This design was run with a modified .lib file in place of the original IHP SG13G2 PDK's. Gate delays, capacitances and power were changed (see the excerpt below), so these are not the results of the original IHP SG13G2. The PDK's .lef, .gds and wire RC files are unchanged.

File: config.mk
export PLATFORM = ihp-sg13g2
export DESIGN_NAME = seq_divider
export DESIGN_NICKNAME = d
export VERILOG_FILES = /design/src/rtl/seq_divider_pkg.sv /design/src/rtl/seq_divider_div_step.sv /design/src/rtl/seq_divider.sv
export SDC_FILE = /design/constraint.sdc
export NUM_CORES = 1
export LEC_CHECK = 0
export BUFFER_PORTS_ARGS = -buffer_cell sg13g2_buf_2
export CORE_MARGIN = 17
export CORE_UTILIZATION = 43
export DETAILED_ROUTE_END_ITERATION = 7
export LIB_FILES = /design/modified/sg13g2_stdcell_typ_1p20V_25C.lib
export PLACE_DENSITY = 0.71
export SYNTH_ARGS = -nofsm -noshare
export SYNTH_HDL_FRONTEND = slang
export SYNTH_SLANG_ARGS = --single-unit
File: constraint.sdc
create_clock -name clk -period 5.8 [get_ports clk]
set_input_delay 0.58 -clock clk [delete_from_list [all_inputs] [get_ports clk]]
set_output_delay 0.58 -clock clk [all_outputs]
set_load 0.005 [all_outputs]
File: src/rtl/seq_divider_pkg.sv
// Shared definitions for the sequential restoring divider: FSM encodings,
// default operand width and the step-counter width helper.
package seq_divider_pkg;

  typedef enum logic [1:0] {
    ST_IDLE = 2'd0,
    ST_CALC = 2'd1,
    ST_DONE = 2'd2
  } state_t;

  localparam int DEF_WIDTH = 4;

  function automatic int cnt_w(input int w);
    return $clog2(w + 1);
  endfunction

endpackage

File: src/rtl/seq_divider_div_step.sv
// One restoring-division step: shift the next dividend bit into the partial
// remainder, subtract the divisor if it fits, and report the quotient bit.
module div_step #(
  parameter int WIDTH = 4
) (
  input  logic [WIDTH:0]   p,
  input  logic             q_msb,
  input  logic [WIDTH-1:0] divisor,
  output logic [WIDTH:0]   p_next,
  output logic             q_bit
);

  logic [WIDTH:0] shifted;
  logic           unused_p_msb;

  // P < divisor holds between steps, so its top bit is always clear.
  assign unused_p_msb = p[WIDTH];
  assign shifted      = {p[WIDTH-1:0], q_msb};

  always_comb begin
    p_next = shifted;
    q_bit  = 1'b0;
    if (shifted >= {1'b0, divisor}) begin
      p_next = shifted - {1'b0, divisor};
      q_bit  = 1'b1;
    end
  end

endmodule

File: src/rtl/seq_divider.sv
// Sequential restoring unsigned divider, one quotient bit per clock.
// Optional DIV_ZERO_DETECT_EN adds div_zero and a one-cycle B==0 fast path.
module seq_divider
  import seq_divider_pkg::*;
#(
  parameter int WIDTH = DEF_WIDTH
) (
  input  logic             clk,
  input  logic             rst,
  input  logic             start,
  input  logic [WIDTH-1:0] A,
  input  logic [WIDTH-1:0] B,
  output logic             busy,
  output logic             done,
  output logic [WIDTH-1:0] Q,
`ifdef DIV_ZERO_DETECT_EN
  output logic [WIDTH-1:0] R,
  output logic             div_zero
`else
  output logic [WIDTH-1:0] R
`endif
);

  localparam int CW = cnt_w(WIDTH);

  state_t           state, state_nx;
  logic [WIDTH:0]   p_q, p_nx;
  logic [WIDTH-1:0] qs_q, bd_q, qs_nx;
  logic [CW-1:0]    cnt_q;
  logic             q_bit, last_step;

  div_step #(.WIDTH(WIDTH)) u_step (
    .p       (p_q),
    .q_msb   (qs_q[WIDTH-1]),
    .divisor (bd_q),
    .p_next  (p_nx),
    .q_bit   (q_bit)
  );

  assign qs_nx     = {qs_q[WIDTH-2:0], q_bit};
  assign last_step = (cnt_q == CW'(WIDTH - 1));
  assign busy      = (state == ST_CALC);
  assign done      = (state == ST_DONE);

  always_ff @(posedge clk) begin
    if (rst) state <= ST_IDLE;
    else     state <= state_nx;
  end

  always_comb begin
    state_nx = state;
    case (state)
      ST_IDLE: if (start) begin
`ifdef DIV_ZERO_DETECT_EN
        state_nx = (B == '0) ? ST_DONE : ST_CALC;
`else
        state_nx = ST_CALC;
`endif
      end
      ST_CALC: if (last_step) state_nx = ST_DONE;
      ST_DONE: state_nx = ST_IDLE;
      default: state_nx = ST_IDLE;
    endcase
  end

  // Results are written once per operation and held until the next one lands.
  always_ff @(posedge clk) begin
    if (rst) begin
      p_q   <= '0;
      qs_q  <= '0;
      bd_q  <= '0;
      cnt_q <= '0;
      Q     <= '0;
      R     <= '0;
`ifdef DIV_ZERO_DETECT_EN
      div_zero <= 1'b0;
`endif
    end else begin
      case (state)
        ST_IDLE: if (start) begin
          qs_q  <= A;
          bd_q  <= B;
          p_q   <= '0;
          cnt_q <= '0;
`ifdef DIV_ZERO_DETECT_EN
          if (B == '0) begin
            Q        <= '1;
            R        <= A;
            div_zero <= 1'b1;
          end
`endif
        end
        ST_CALC: begin
          p_q   <= p_nx;
          qs_q  <= qs_nx;
          cnt_q <= cnt_q + CW'(1);
          if (last_step) begin
            Q <= qs_nx;
            R <= p_nx[WIDTH-1:0];
`ifdef DIV_ZERO_DETECT_EN
            div_zero <= 1'b0;
`endif
          end
        end
        default: ;
      endcase
    end
  end

endmodule

File: ihp-sg13g2_excerpts/config.mk
# Some lines of ihp-sg13g2/config.mk
# A value set with ?= is a default, which the design's own settings replace.
export DONT_USE_CELLS += \
sg13g2_lgcp_1 \
sg13g2_sighold \
sg13g2_slgcp_1 \
sg13g2_dfrbp_2
export CORE_MARGIN ?= 17.5
export PLACE_DENSITY ?= 0.65
export MIN_ROUTING_LAYER    ?= Metal2
export MAX_ROUTING_LAYER    ?= Metal5
File: ihp-sg13g2_excerpts/tech.lef
# Some lines of ihp-sg13g2/lef/sg13g2_tech.lef
LAYER Metal1
  TYPE ROUTING ;
  DIRECTION HORIZONTAL ;
  PITCH 0.42 ;
  WIDTH 0.16 ;
END Metal1
LAYER Metal2
  TYPE ROUTING ;
  DIRECTION VERTICAL ;
  PITCH 0.48 ;
  WIDTH 0.20 ;
END Metal2
LAYER Metal3
  TYPE ROUTING ;
  DIRECTION HORIZONTAL ;
  PITCH 0.42 ;
  WIDTH 0.20 ;
END Metal3
LAYER Metal4
  TYPE ROUTING ;
  DIRECTION VERTICAL ;
  PITCH 0.48 ;
  WIDTH 0.20 ;
END Metal4
LAYER Metal5
  TYPE ROUTING ;
  DIRECTION HORIZONTAL ;
  PITCH 0.42 ;
  WIDTH 0.20 ;
END Metal5
# Some lines of ihp-sg13g2/lef/sg13g2_stdcell.lef
SITE CoreSite
  CLASS CORE ;
  SIZE 0.48 BY 3.78 ;
END CoreSite
File: ihp-sg13g2_excerpts/setRC.tcl
# Some lines of ihp-sg13g2/setRC.tcl
# Resistance in kohm and capacitance in pF, per um of wire. Final timing uses extracted values instead.
set_layer_rc -layer Metal2 -resistance 2.53519E-03 -capacitance 1.69121E-04
set_layer_rc -layer Metal3 -resistance 1.54329E-03 -capacitance 1.82832E-04
set_layer_rc -layer Metal4 -resistance 6.31424E-04 -capacitance 1.66454E-04
set_layer_rc -layer Metal5 -resistance 6.84051E-04 -capacitance 8.57431E-05
set_wire_rc -signal -resistance 2.07259E-03 -capacitance 1.73072E-04
set_wire_rc -clock -resistance 2.48603E-03 -capacitance 1.44812E-04
File: ihp-sg13g2_excerpts/modified/cells.lib
/* modified .lib: these are not the original PDK's values */
/* An excerpt, not the whole library; the values are the modified ones that the flow read. Cells:
   for some kinds of gate, the type with the most total area after synthesis of run 1. Some cells of
   the worst setup path after layout of run 1 are included. Delay tables are given for some arcs of
   that path, cut to the rows and columns near its slews and loads. Where several tables fit an
   arc's edges, the slowest sets its delay; tables that set no delay on this path are left out. The
   other tables are samples, cut to their first index points. Everything else is left out. */
/* /design/modified/sg13g2_stdcell_typ_1p20V_25C.lib (modified) */
library (sg13g2_stdcell_typ_1p20V_25C) {
  delay_model : table_lookup;
  capacitive_load_unit (1,pf);
  leakage_power_unit : "1pW";
  time_unit : "1ns";
  voltage_unit : "1V";
  nom_voltage : 1.2;
  power_lut_template (POWER_7x7ds1) {
    variable_1 : input_transition_time;
    variable_2 : total_output_net_capacitance;
  }
  lu_table_template (TIMING_DELAY_7x7ds1) {
    variable_1 : input_net_transition;
    variable_2 : total_output_net_capacitance;
  }
  power_lut_template (passive_POWER_7x1ds1) {
    variable_1 : input_transition_time;
  }
  cell (sg13g2_a21oi_1) {
    area : 9.072;
    cell_leakage_power : 111.043;
    pin (Y) {
      direction : "output";
      function : "!((A1*A2)+B1)";
      max_capacitance : 0.3;
      timing () {
        related_pin : "A1";
        timing_sense : negative_unate;
        timing_type : combinational;
        cell_fall (TIMING_DELAY_7x7ds1) {
          index_1 ("0.3294, 0.6408");
          index_2 ("0.001, 0.0234");
          values ( \
            "0.222007, 0.538069", \
            "0.291816, 0.710937" \
          );
        }
      }
      internal_power () {
        related_pin : "B1";
        rise_power (POWER_7x7ds1) {
          index_1 ("0.0186, 0.0966");
          index_2 ("0.001, 0.0234, 0.039");
          values ( \
            "0.00130082, 0.00156036, 0.00153642", \
            "0.00126634, 0.00141601, 0.00144387" \
          );
        }
      }
    }
    pin (A1) {
      direction : "input";
      capacitance : 0.00337559;
    }
    pin (A2) {
      direction : "input";
      capacitance : 0.00341543;
    }
    pin (B1) {
      direction : "input";
      capacitance : 0.00322368;
    }
  }
  cell (sg13g2_a221oi_1) {
    area : 14.5152;
    pin (Y) {
      direction : "output";
      function : "!((A1*A2)+(B1*B2)+C1)";
      max_capacitance : 0.3;
      timing () {
        related_pin : "B2";
        timing_sense : negative_unate;
        timing_type : combinational;
        when : "(A1 * !A2 * B1 * !C1)";
        cell_fall (TIMING_DELAY_7x7ds1) {
          index_1 ("0.174, 0.3294, 0.6408");
          index_2 ("0.0234, 0.039");
          values ( \
            "0.425157, 0.558473", \
            "0.532091, 0.680641", \
            "0.700894, 0.880849" \
          );
        }
      }
    }
    pin (A1) {
      direction : "input";
      capacitance : 0.00332254;
    }
    pin (A2) {
      direction : "input";
      capacitance : 0.00336277;
    }
    pin (B1) {
      direction : "input";
      capacitance : 0.00327547;
    }
    pin (B2) {
      direction : "input";
      capacitance : 0.00338306;
    }
    pin (C1) {
      direction : "input";
      capacitance : 0.00319861;
    }
  }
  cell (sg13g2_and4_1) {
    area : 14.5152;
    cell_leakage_power : 141.275;
    pin (X) {
      direction : "output";
      function : "(A*B*C*D)";
      max_capacitance : 0.3;
      timing () {
        related_pin : "A";
        timing_sense : positive_unate;
        timing_type : combinational;
        cell_rise (TIMING_DELAY_7x7ds1) {
          index_1 ("0.0186, 0.0966");
          index_2 ("0.001, 0.0234");
          values ( \
            "0.139953, 0.241879", \
            "0.176948, 0.279718" \
          );
        }
      }
    }
    pin (A) {
      direction : "input";
      capacitance : 0.00229868;
    }
    pin (B) {
      direction : "input";
      capacitance : 0.00242092;
    }
    pin (C) {
      direction : "input";
      capacitance : 0.00241645;
    }
    pin (D) {
      direction : "input";
      capacitance : 0.00242418;
    }
  }
  cell (sg13g2_buf_1) {
    area : 7.2576;
    cell_leakage_power : 121.349;
    pin (X) {
      direction : "output";
      function : "A";
      max_capacitance : 0.3;
      timing () {
        related_pin : "A";
        timing_sense : positive_unate;
        timing_type : combinational;
        cell_rise (TIMING_DELAY_7x7ds1) {
          index_1 ("0.0186, 0.0966");
          index_2 ("0.001, 0.0234, 0.039");
          values ( \
            "0.0581501, 0.134919, 0.185902", \
            "0.0970799, 0.174597, 0.225664" \
          );
        }
      }
    }
    pin (A) {
      direction : "input";
      capacitance : 0.00251236;
    }
  }
  cell (sg13g2_dfrbpq_1) {
    area : 48.9888;
    cell_leakage_power : 653.46;
    pin (Q) {
      direction : "output";
      function : "IQ";
      max_capacitance : 0.3;
      timing () {
        related_pin : "CLK";
        timing_sense : non_unate;
        timing_type : rising_edge;
        cell_rise (TIMING_DELAY_7x7ds1) {
          index_1 ("0.0186, 0.0966, 0.174");
          index_2 ("0.0234, 0.039");
          values ( \
            "0.418741, 0.500608", \
            "0.490837, 0.572923", \
            "0.539122, 0.621188" \
          );
        }
      }
    }
    pin (CLK) {
      direction : "input";
      capacitance : 0.00312974;
      internal_power () {
        rise_power (passive_POWER_7x1ds1) {
          index_1 ("0.0186, 0.0966");
          values ( \
            "0.00961072, 0.00927463" \
          );
        }
      }
    }
    pin (D) {
      direction : "input";
      capacitance : 0.00160417;
    }
    pin (RESET_B) {
      direction : "input";
      capacitance : 0.00574793;
    }
    ff (IQ,IQN) {
      clear : "RESET_B'";
      clocked_on : "CLK";
      next_state : "D";
    }
  }
  cell (sg13g2_inv_1) {
    area : 5.4432;
    cell_leakage_power : 54.1828;
    pin (Y) {
      direction : "output";
      function : "!(A)";
      max_capacitance : 0.3;
      timing () {
        related_pin : "A";
        timing_sense : negative_unate;
        timing_type : combinational;
        cell_rise (TIMING_DELAY_7x7ds1) {
          index_1 ("0.0186, 0.0966");
          index_2 ("0.001, 0.0234");
          values ( \
            "0.0359882, 0.14857", \
            "0.0697084, 0.222913" \
          );
        }
      }
    }
    pin (A) {
      direction : "input";
      capacitance : 0.00212191;
    }
  }
  cell (sg13g2_mux2_1) {
    area : 18.144;
    cell_leakage_power : 229.095;
    pin (X) {
      direction : "output";
      function : "(!S*A0)+(S*A1)";
      max_capacitance : 0.3;
      timing () {
        related_pin : "A0";
        timing_sense : positive_unate;
        timing_type : combinational;
        cell_rise (TIMING_DELAY_7x7ds1) {
          index_1 ("0.0186, 0.0966");
          index_2 ("0.001, 0.0234");
          values ( \
            "0.10809, 0.204709", \
            "0.156678, 0.253753" \
          );
        }
      }
    }
    pin (A0) {
      direction : "input";
      capacitance : 0.00236347;
    }
    pin (A1) {
      direction : "input";
      capacitance : 0.00245192;
    }
    pin (S) {
      direction : "input";
      capacitance : 0.00429276;
    }
  }
  cell (sg13g2_nand2_1) {
    area : 7.2576;
    cell_leakage_power : 80.4331;
    pin (Y) {
      direction : "output";
      function : "!(A*B)";
      max_capacitance : 0.3;
      timing () {
        related_pin : "A";
        timing_sense : negative_unate;
        timing_type : combinational;
        cell_rise (TIMING_DELAY_7x7ds1) {
          index_1 ("0.0186, 0.0966, 0.174");
          index_2 ("0.001, 0.0234, 0.039");
          values ( \
            "0.0431642, 0.165035, 0.247182", \
            "0.0830406, 0.246075, 0.331153", \
            "0.102941, 0.310285, 0.405525" \
          );
        }
      }
    }
    pin (A) {
      direction : "input";
      capacitance : 0.00213559;
    }
    pin (B) {
      direction : "input";
      capacitance : 0.00220381;
    }
  }
  cell (sg13g2_nor2_1) {
    area : 7.2576;
    cell_leakage_power : 126.873;
    pin (Y) {
      direction : "output";
      function : "!(A+B)";
      max_capacitance : 0.3;
    }
    pin (A) {
      direction : "input";
      capacitance : 0.00334475;
    }
    pin (B) {
      direction : "input";
      capacitance : 0.00321097;
    }
  }
  cell (sg13g2_nor2b_2) {
    area : 12.7008;
    pin (Y) {
      direction : "output";
      function : "!(A+!B_N)";
      max_capacitance : 0.6;
      timing () {
        related_pin : "B_N";
        timing_sense : positive_unate;
        timing_type : combinational;
        cell_rise (TIMING_DELAY_7x7ds1) {
          index_1 ("0.174, 0.3294");
          index_2 ("0.001, 0.0468");
          values ( \
            "0.236856, 0.464537", \
            "0.298756, 0.529108" \
          );
        }
      }
    }
    pin (A) {
      direction : "input";
      capacitance : 0.00623882;
    }
    pin (B_N) {
      direction : "input";
      capacitance : 0.00294852;
    }
  }
  cell (sg13g2_nor4_1) {
    area : 10.8864;
    pin (Y) {
      direction : "output";
      function : "!(A+B+C+D)";
      max_capacitance : 0.3;
      timing () {
        related_pin : "C";
        timing_sense : negative_unate;
        timing_type : combinational;
        cell_rise (TIMING_DELAY_7x7ds1) {
          index_1 ("0.174, 0.3294");
          index_2 ("0.001, 0.0234");
          values ( \
            "0.231373, 0.69283", \
            "0.272649, 0.775286" \
          );
        }
      }
    }
    pin (A) {
      direction : "input";
      capacitance : 0.00328543;
    }
    pin (B) {
      direction : "input";
      capacitance : 0.0033033;
    }
    pin (C) {
      direction : "input";
      capacitance : 0.00326956;
    }
    pin (D) {
      direction : "input";
      capacitance : 0.00311585;
    }
  }
  cell (sg13g2_o21ai_1) {
    area : 9.072;
    cell_leakage_power : 139.304;
    pin (Y) {
      direction : "output";
      function : "!((A1+A2)*B1)";
      max_capacitance : 0.3;
      timing () {
        related_pin : "A1";
        timing_sense : negative_unate;
        timing_type : combinational;
        cell_rise (TIMING_DELAY_7x7ds1) {
          index_1 ("0.3294, 0.6408, 1.263");
          index_2 ("0.001, 0.0234");
          values ( \
            "0.236904, 0.56534", \
            "0.299235, 0.708166", \
            "0.388883, 0.92204" \
          );
        }
      }
      internal_power () {
        related_pin : "B1";
        rise_power (POWER_7x7ds1) {
          index_1 ("0.0186, 0.0966, 0.174");
          index_2 ("0.001, 0.0234, 0.039");
          values ( \
            "0.00132913, 0.00173218, 0.0017262", \
            "0.00120876, 0.00154695, 0.00157753", \
            "0.00132513, 0.00143342, 0.00154043" \
          );
        }
      }
    }
    pin (A1) {
      direction : "input";
      capacitance : 0.00330412;
    }
    pin (A2) {
      direction : "input";
      capacitance : 0.00327379;
    }
    pin (B1) {
      direction : "input";
      capacitance : 0.00314544;
    }
  }
  cell (sg13g2_or2_1) {
    area : 9.072;
    cell_leakage_power : 165.449;
    pin (X) {
      direction : "output";
      function : "(A+B)";
      max_capacitance : 0.3;
      timing () {
        related_pin : "A";
        timing_sense : positive_unate;
        timing_type : combinational;
        cell_rise (TIMING_DELAY_7x7ds1) {
          index_1 ("0.0186, 0.0966");
          index_2 ("0.001, 0.0234, 0.039");
          values ( \
            "0.0614397, 0.133352, 0.180694", \
            "0.101948, 0.174431, 0.22183" \
          );
        }
      }
    }
    pin (A) {
      direction : "input";
      capacitance : 0.00192563;
    }
    pin (B) {
      direction : "input";
      capacitance : 0.00179175;
    }
  }
  cell (sg13g2_tiehi) {
    area : 7.2576;
    cell_leakage_power : 86.5185;
    pin (L_HI) {
      direction : "output";
      function : "1";
    }
  }
  cell (sg13g2_xnor2_1) {
    area : 14.5152;
    cell_leakage_power : 153.866;
    pin (Y) {
      direction : "output";
      function : "!(A^B)";
      max_capacitance : 0.3;
      timing () {
        related_pin : "A";
        timing_sense : non_unate;
        timing_type : combinational;
        cell_rise (TIMING_DELAY_7x7ds1) {
          index_1 ("0.0186, 0.0966, 0.174");
          index_2 ("0.001, 0.0234, 0.039");
          values ( \
            "0.0636434, 0.218106, 0.323326", \
            "0.0958672, 0.255742, 0.361388", \
            "0.115885, 0.288249, 0.394808" \
          );
        }
      }
    }
    pin (A) {
      direction : "input";
      capacitance : 0.00455365;
    }
    pin (B) {
      direction : "input";
      capacitance : 0.00412153;
    }
  }
}
# results with the modified .lib
**Word-level counts from Yosys, hierarchy flattened**

Index checks and enable logic that the tools add are counted.

- Bits in registers: 25
- Output and inout port bits: 10

- $add $sub $neg: 2
- $lt $le $gt $ge: 1
- Equality and inequality tests: 5
- Mux-type cells: 11
- Reduce and logical (&&, ||, !) cells: 6

Operators with widths:

| operator | number |
|---|---|
| one-hot mux 4 bit (2 select lines) | 2 |
| 2-to-1 mux 4 bit | 3 |
| AND reduction 2 bit | 4 |
| one-hot mux 3 bit (2 select lines) | 1 |
| greater-or-equal comparator 5 x 4 -> 1 bit | 1 |
| 2-to-1 mux 2 bit | 2 |
| one-hot mux 2 bit (2 select lines) | 1 |
| subtractor 4 bit | 1 |
| adder 3 x 1 -> 3 bit, second input constant | 1 |
| equality test 3 x 2 -> 1 bit, second input constant | 1 |
| 2-to-1 mux 3 bit | 1 |
| equality test 2 x 1 -> 1 bit, second input constant | 1 |
| equality test 2 bit, second input constant | 1 |
| logical NOT 2 bit | 1 |
| inequality test 2 x 1 -> 1 bit, second input constant | 1 |
| inequality test 2 bit, second input constant | 1 |
| nonzero test 2 bit | 1 |
| 2-to-1 mux 1 bit | 1 |

**Longest topological paths before layout**

Gate-level depths: netlist of run 1.

- Depth after elaboration: 3
- Mapped depth: 7
- Depth with buffers taken out: 5

**Hierarchy**

From an unflattened synthesis of run 1, not the netlist that was laid out.

- Cell total of the unflattened synthesis: 166
- Area, all modules: 2,608.9 µm²

By module, submodules not included:

| module | times used | cells an instance | area each (µm²) |
|---|---|---|---|
| seq_divider | 1 | 117 | 2,122.6 |
| div_step | 1 | 49 | 486.3 |

**Worst setup path before layout of run 1**

OpenSTA, ideal clock, no wires.

- Path kind: reg-to-reg
- From: register bd_q[0]
- To: register R[0]
- Setup time: 318 ps
- Arrival time: 1,965 ps
- Path slack: 3,517 ps
- Stages on the path, launching flop included: 6
- Buffers on the path: 0
- Clock period less this slack: 2,283 ps
- Cell sequence: dfrbpq_1 nor2b_2 a221oi_1 o21ai_1 a21oi_1 nor4_1

- Word-level cells in the longest chain between the ends: 2
- Elaborated cells on any way between the ends: 3
- Classes of those cells: 1 x add/sub; 1 x order compare; 1 x mux

Ends and longest elaborated chain:

| element | line | text |
|---|---|---|
| start, declared | seq_divider.sv:28 | `logic [WIDTH-1:0] qs_q, bd_q, qs_nx;` |
| start signal, assigned | seq_divider.sv:71 | `bd_q <= '0;` |
| start signal, assigned | seq_divider.sv:82 | `bd_q <= B;` |
| subtractor 4 bit / greater-or-equal comparator 5 x 4 -> 1 bit (equally long branches) | seq_divider_div_step.sv:24, seq_divider_div_step.sv:23 |  |
| 2-to-1 mux 4 bit * | seq_divider_div_step.sv:23 | `if (shifted >= {1'b0, divisor}) begin` |
| end signal, assigned | seq_divider.sv:99 | `R <= p_nx[WIDTH-1:0];` |
| end, declared | seq_divider.sv:20 | `output logic [WIDTH-1:0] R` |

Every way passes the cells marked *; elsewhere a longest branch is shown, timed or not.
A chain may end at the register's enable or synchronous reset.

**Worst setup path in the final report of run 1**

Ends and elaborated chain as after synthesis.

**Use of the excerpt's cells after synthesis of run 1**

Cells by type:

| cell | number | area (µm²) |
|---|---|---|
| dfrbpq_1 | 25 | 1,224.7 |
| o21ai_1 | 21 | 190.5 |
| a21oi_1 | 18 | 163.3 |
| nand2_1 | 20 | 145.2 |
| nor2_1 | 20 | 145.2 |
| inv_1 | 13 | 70.8 |
| a221oi_1 | 3 | 43.5 |
| buf_1 | 6 | 43.5 |
| or2_1 | 4 | 36.3 |
| and4_1 | 2 | 29.0 |
| mux2_1 | 1 | 18.1 |
| xnor2_1 | 1 | 14.5 |
| nor2b_2 | 1 | 12.7 |
| nor4_1 | 1 | 10.9 |
| tiehi | 1 | 7.3 |
| other types (15) | 46 | 478.9 |
| total | 183 | 2,634.4 |

**Cell delays on the worst setup path of the routed design of run 1**

Extracted parasitics: loads include the wires, and delays are computed at the effective capacitance, not at the whole load.

- Path kind: reg-to-reg
- Clock arrival at the launching flip-flop: 0.2304 ns

Arc by arc:

| cell | arc | transitions | input wire delay (ns) | input slew (ns) | load (pF) | cell delay (ns) |
|---|---|---|---|---|---|---|
| dfrbpq_1 | CLK to Q | rise to rise | 0.0000 | 0.0549 | 0.0244 | 0.4573 |
| nor2b_2 | B_N to Y | rise to rise | 0.0002 | 0.1982 | 0.0195 | 0.3387 |
| a221oi_1 | B2 to Y | rise to fall | 0.0002 | 0.1949 | 0.0239 | 0.4438 |
| o21ai_1 | A1 to Y | fall to rise | 0.0003 | 0.4124 | 0.0207 | 0.5618 |
| a21oi_1 | A1 to Y | rise to fall | 0.0001 | 0.4628 | 0.0048 | 0.3123 |
| nor4_1 | C to Y | fall to rise | 0.0000 | 0.2299 | 0.0025 | 0.2790 |

- Arrival time: 2.6242 ns
- Data required time: 5.7105 ns
- Path slack: 3.0864 ns

# results with the modified .lib
==> metrics.log, run 1 <==
[metrics] status: completed
[metrics] clk slew on worst S/H paths: 60 ps
[metrics] worst voltage drop across the vdd grid: 0.000910 V
[metrics] number of warnings printed during yosys synthesis: 1
[metrics] Hold Worst Slack: 615 ps
[metrics] Pint: 258 uW
[metrics] number of fill cells in the layout: 374
[metrics] proportion of power drawn by the clock network: 0.252
[metrics] Avg Cell Area, Syn: 14.4 um2
[metrics] cell area after synthesis: 2630 um2
[metrics] Total GRT Usage: 0.0551
[metrics] count leader, synth: sg13g2_dfrbpq_1
[metrics] Post-Route Setup TNS: 0 ps
[metrics] core outline area: 5880 um2
[metrics] final worst clock skew: 5.71 ps
[metrics] number of buffers inserted by hold repair at cts: 0
[metrics] number of cells produced by synthesis: 183
[metrics] hold path startpoint: rst
[metrics] antenna diode count: 0
[metrics] initial antenna violation count: 0
[metrics] CTS root buf: sg13g2_buf_4
[metrics] endpoint of the most critical register-to-register path: R[0]
[metrics] full die area: 12600 um2
[metrics] sequential cell fraction of total power: 0.659
[metrics] post-cts repair resize count: 0
[metrics] final hold violation count: 0
[metrics] sum of overflow across all layers after global routing: 0
[metrics] Yosys top cell area share: 0.465
[metrics] DRT Pass-1 Iters: 4
[metrics] number of input and output port buffers inserted: 20
[metrics] top achievable clock speed: 369 MHz
[metrics] Detailed Route WL: 4600 um
[metrics] post-detailed-placement half-perimeter wirelength: 3570 um
[metrics] Antenna Nets Post-Route: 0
[metrics] Post-route DRC: 0
[metrics] sequential area share after synthesis: 0.465
[metrics] fin crit period: 2710 ps
[metrics] leakage power: 0.255 uW
[metrics] final std cells w/o fill: 235
[metrics] via count of the first global-routing pass: 1409
[metrics] total power per unit cell area: 104 nW/um2
[metrics] number of I/O pins: 21
[metrics] Placer Congestion: 0.489
[metrics] DP Cell Count: 227
[metrics] top cells by instance count after synthesis: sg13g2_dfrbpq_1, sg13g2_o21ai_1, sg13g2_nand2_1, sg13g2_nor2_1, sg13g2_a21oi_1
[metrics] class of the most critical hold timing path: input pin to register
[metrics] Reg2Reg Depth: 5
[metrics] total setup violations reported at the end of the flow: 0
[metrics] maximum number of pins on one net before global-route repair: 9
[metrics] storage element area: 1220 um2
[metrics] # Post-CTS Setup Buffers: 0
[metrics] WP data required: 5710 ps
[metrics] part of the cycle the worst path needs: 0.468
[metrics] Slew Limit Fails: 0
[metrics] number of distinct library cell variants in the gate-level netlist after synthesis: 30
[metrics] predominant post-synthesis flop cell: sg13g2_dfrbpq_1
[metrics] CTS tree: built
[metrics] clock network latency to the later pin of the worst-skew pair: 240 ps
[metrics] DRC violation total after the first TritonRoute iteration: 95
[metrics] critical path class: register to register
[metrics] tap cell count: 0
[metrics] horizontal extent of the die: 112 um
[metrics] floorplan die height: 112 um
[metrics] number of nets in the final layout: 245
[metrics] TritonCTS buffer count: 5
[metrics] sinks on the clock net: 25
[metrics] Critical Path AT: 2620 ps
[metrics] hold-critical path depth: 2
[metrics] utilization after layout: 0.526
[metrics] number of max-cap violations: 0
[metrics] via/cell ratio: 5.59
[metrics] Synth area leader: sg13g2_dfrbpq_1
[metrics] total net switching power: 63.1 uW
[metrics] Worst-Margin Slew: 710 ps
[metrics] relative slew slack: 0.717
[metrics] startpoint type of the worst setup path: register
[metrics] number of H-tree branching levels: 2
[metrics] WL per Instance: 19.6 um
[metrics] worst r2r src: bd_q[0]
[metrics] endpoint kind of the worst setup timing path: register
[metrics] Worst R2R Setup Slack: 3090 ps
[metrics] switching power as a share of total power: 0.197
[metrics] combined area of the multi-input logic cells: 1290 um2
[metrics] critical-path maximum fanout: 6
[metrics] post-synthesis register bit count: 25
[metrics] effective utilization at floorplan: 0.448
[metrics] first-pass GRT wire length: 7860 um
[metrics] clk buf depth: 2
[metrics] Logic pwr share: 0.088
[metrics] number of placement rows: 20
[metrics] endpoint with the worst hold slack: Q[2]
[metrics] unrepaired setup endpoints after global routing: false
[metrics] share of post-route cells with drive strength above 1: 0.140
[metrics] via count: 1313
[metrics] top post-synthesis cells by area: sg13g2_dfrbpq_1, sg13g2_o21ai_1, sg13g2_a21oi_1, sg13g2_nand2_1, sg13g2_nor2_1
[metrics] synthesis-to-layout area growth: 17.3%
[metrics] max-fanout violation count: 0
routing by layer:
metal / part of all wire / wire (um) / global-route usage
Metal3: 0.44 / 2040 / 0.0890
Metal5: 0 / 0 / 0
Metal4: 0.013 / 61 / 0
Metal2: 0.54 / 2490 / 0.137
worst max path at each step:
stage / end / startpoint
final: R[0] / bd_q[0]
after global routing: R[0] / bd_q[0]
after CTS: R[0] / bd_q[0]
after detailed placement: R[0] / bd_q[0]
after global placement: R[0] / bd_q[0]
after floorplan: R[0] / bd_q[0]
cells in the final DEF, fill, tap and decap left out, drive strengths merged, types with 4 or more instances in the layout:
cell     n
inv     13
nand3    9
nor2b    4
o21ai   21
nor2    20
nor3     7
buf     34
a21o     5
dfrbpq  25
a22oi    4
nand2b   8
tiehi   25
or2      5
nand2   20
a21oi   19
sequential cells by signal, summed over array words and instances, names as in the netlist:
register	count
Q	4
qs_q	4
p_q	4
R	4
cnt_q	3
state	2
bd_q	4
kinds of logic after synthesis:
group                     Yosys count  share of synthesized area
xor gates and xnor gates            2                     0.0110
other                               1                    0.00275
DFF                                25                      0.465
AOI/OAI and AO/OA                  52                      0.197
buffers and inverters              19                     0.0434
and+or+nand+nor                    83                      0.274
muxes                               1                    0.00689
stage by stage:
step	worst slack, ps	power (uW)	cell area [um2]
floorplan	3520	234	2810
global placement	3270	243	2990
detailed placement	3170	243	2990
CTS	3120	323	3090
global route	2850	336	3090
finish	3090	321	3090
final cells by class:
| class | instances | area share |
|---|---|---|
| clock buffer | 8 | 0.0323 |
| inverter | 13 | 0.0229 |
| multi-input combinational | 138 | 0.417 |
| sequential | 25 | 0.396 |
| tie | 25 | 0.0587 |
| timing repair buffer | 26 | 0.0728 |
power groups by stage:
stage | clock, uW | combinational, uW | sequential, uW
2_1_floorplan | 0 | 20.2 | 214
3_3_place_gp | 0 | 27.7 | 215
3_5_place_dp | 0 | 27.8 | 215
4_1_cts | 84.1 | 27.9 | 211
5_1_grt | 91.3 | 32.3 | 212
6_report | 81.0 | 28.3 | 212
critical path, stage by stage (launching register included):
cell	delay (ps)
sg13g2_dfrbpq_1	460
sg13g2_nor2b_2	340
sg13g2_a221oi_1	440
sg13g2_o21ai_1	560
sg13g2_a21oi_1	310
sg13g2_nor4_1	280
Note: power is estimated with default switching activity, not from simulation.
==> inputs of run 2 (changes only) <==
==> constraint.sdc (replaced) <==
create_clock -name clk -period 2.74 [get_ports clk]
set_input_delay 0.274 -clock clk [delete_from_list [all_inputs] [get_ports clk]]
set_output_delay 0.274 -clock clk [all_outputs]
set_load 0.005 [all_outputs]
# results with the modified .lib
==> metrics.log, run 2 (synthesis gave the netlist of run 1 again) <==
[metrics] via count of the first global-routing pass: 1305
[metrics] antenna diode count: 0
[metrics] CTS root buf: sg13g2_buf_4
[metrics] critical path class: register to register
[metrics] core outline area: 5880 um2
[metrics] global-route Metal2 utilization: 0.139
[metrics] first-pass GRT wire length: 7720 um
[metrics] slowest stage delay, CP: 490 ps
[metrics] maximum number of pins on one net before global-route repair: 9
[metrics] final worst clock skew: 7.41 ps
[metrics] Total Power: 683 uW
[metrics] sinks on the clock net: 25
[metrics] WP data required: 2660 ps
[metrics] clk slew on worst S/H paths: 60 ps
[metrics] CP bufs+invs: 0
[metrics] Reg2Reg Depth: 5
[metrics] WL per Instance: 19.2 um
[metrics] slowest cell on the critical path: sg13g2_o21ai_1
[metrics] fin crit period: 2410 ps
[metrics] Metal4 usage in global routing: 0.00154
[metrics] hold-critical path depth: 2
[metrics] most used routing layer in global routing: Metal2
[metrics] relative slew slack: 0.760
[metrics] clk buf depth: 2
[metrics] critical-path maximum fanout: 6
[metrics] via/cell ratio: 5.49
[metrics] total power per unit cell area: 219 nW/um2
[metrics] startpoint type of the worst setup path: register
[metrics] number of nets in the final layout: 249
[metrics] status: completed
[metrics] total setup violations reported at the end of the flow: 0
[metrics] # Post-CTS Setup Buffers: 0
[metrics] Worst-Margin Slew: 603 ps
[metrics] effective utilization at floorplan: 0.448
[metrics] CTS tree: built
[metrics] number of placement rows: 20
[metrics] number of I/O pins: 21
[metrics] leakage power: 0.260 uW
[metrics] full die area: 12600 um2
[metrics] endpoint kind of the worst setup timing path: register
[metrics] top achievable clock speed: 416 MHz
[metrics] part of the cycle the worst path needs: 0.878
[metrics] max-fanout violation count: 0
[metrics] Post-route DRC: 0
[metrics] share of post-route cells with drive strength above 1: 0.138
[metrics] initial antenna violation count: 0
[metrics] CP Depth: 5
[metrics] number of max-cap violations: 0
[metrics] Top delay family on crit path: compound AO/OA/AOI/OAI gates
[metrics] via count: 1312
[metrics] dpl ws: 405 ps
[metrics] synthesis-to-layout area growth: 18.4%
[metrics] number of H-tree branching levels: 2
[metrics] Slew Limit Fails: 0
[metrics] post-cts repair resize count: 0
[metrics] Metal3 Track Usage GR: 0.0849
[metrics] cell-by-cell listing of the critical path: nor2b_2 -> a221oi_1 -> o21ai_1 -> a21oi_1 -> nor4_1
[metrics] worst voltage drop across the vdd grid: 0.00148 V
[metrics] number of input and output port buffers inserted: 20
[metrics] post-layout worst setup margin: 334 ps
[metrics] Placer Congestion: 0.488
[metrics] utilization after layout: 0.531
[metrics] tap cell count: 0
[metrics] final hold violation count: 0
[metrics] Critical Path AT: 2330 ps
[metrics] DRT Pass-1 Iters: 4
[metrics] floorplan die height: 112 um
[metrics] clock network latency to the later pin of the worst-skew pair: 240 ps
[metrics] Detailed Route WL: 4600 um
[metrics] DRC violation total after the first TritonRoute iteration: 56
[metrics] post-detailed-placement half-perimeter wirelength: 3530 um
[metrics] commonest non-fill, non-tap cells in the layout: sg13g2_dfrbpq_1, sg13g2_tiehi, sg13g2_buf_2
[metrics] unrepaired setup endpoints after global routing: false
[metrics] sum of overflow across all layers after global routing: 0
[metrics] number of buffers inserted by hold repair at cts: 0
[metrics] Antenna Nets Post-Route: 0
[metrics] horizontal extent of the die: 112 um
[metrics] TritonCTS buffer count: 5
[metrics] Post-Route Setup TNS: 0 ps
[metrics] class of the most critical hold timing path: input pin to register
[metrics] Total GRT Usage: 0.0547
==> run 2: area by class of cell <==
class	count	area, um2
tie	25	181
fill	356	2760
inverter	13	70.8
multi-input combinational	138	1290
clock buffer	8	99.8
timing repair buffer	30	254
sequential	25	1220
==> run 2: power by group <==
| part | total, uW | switching (uW) | internal (uW) |
|---|---|---|---|
| clock network | 175 | 88.8 | 85.6 |
| registers | 448 | 8.20 | 440 |
| logic | 60.8 | 40.1 | 20.7 |
| total | 683 | 137 | 546 |
==> run 2: per-layer routing <==
| metal | vias to the layer above | part of all wire | wire length (um) |
|---|---|---|---|
| Metal5 | - | 0 | 0 |
| Metal4 | 0 | 0.019 | 89 |
| Metal3 | 20 | 0.44 | 2030 |
| Metal2 | 555 | 0.54 | 2480 |
| Metal1 | 737 | - | - |
==> run 2: worst register-to-register path: cells and delay by family (launching register included) <==
family,cells,stage delay [ps]
AO/OA/AOI/OAI,3,1070
AND/OR/NAND/NOR,2,590
flip-flops,1,440
==> run 2: final timing paths <==
kind	endpoint	start	slack [ps]
max	R[0]	bd_q[0]	330
min	Q[2]	rst	310
max reg2reg	R[0]	bd_q[0]	330
min reg2reg	Q[2]	Q[2]	630
==> run 2: metrics by stage <==
step                cells  hold WS, ps  cell area, um2
global placement      231          573            3020
floorplan             207          518            2810
global route          239          325            3120
CTS                   239          310            3120
finish                239          312            3120
detailed placement    231          576            3020
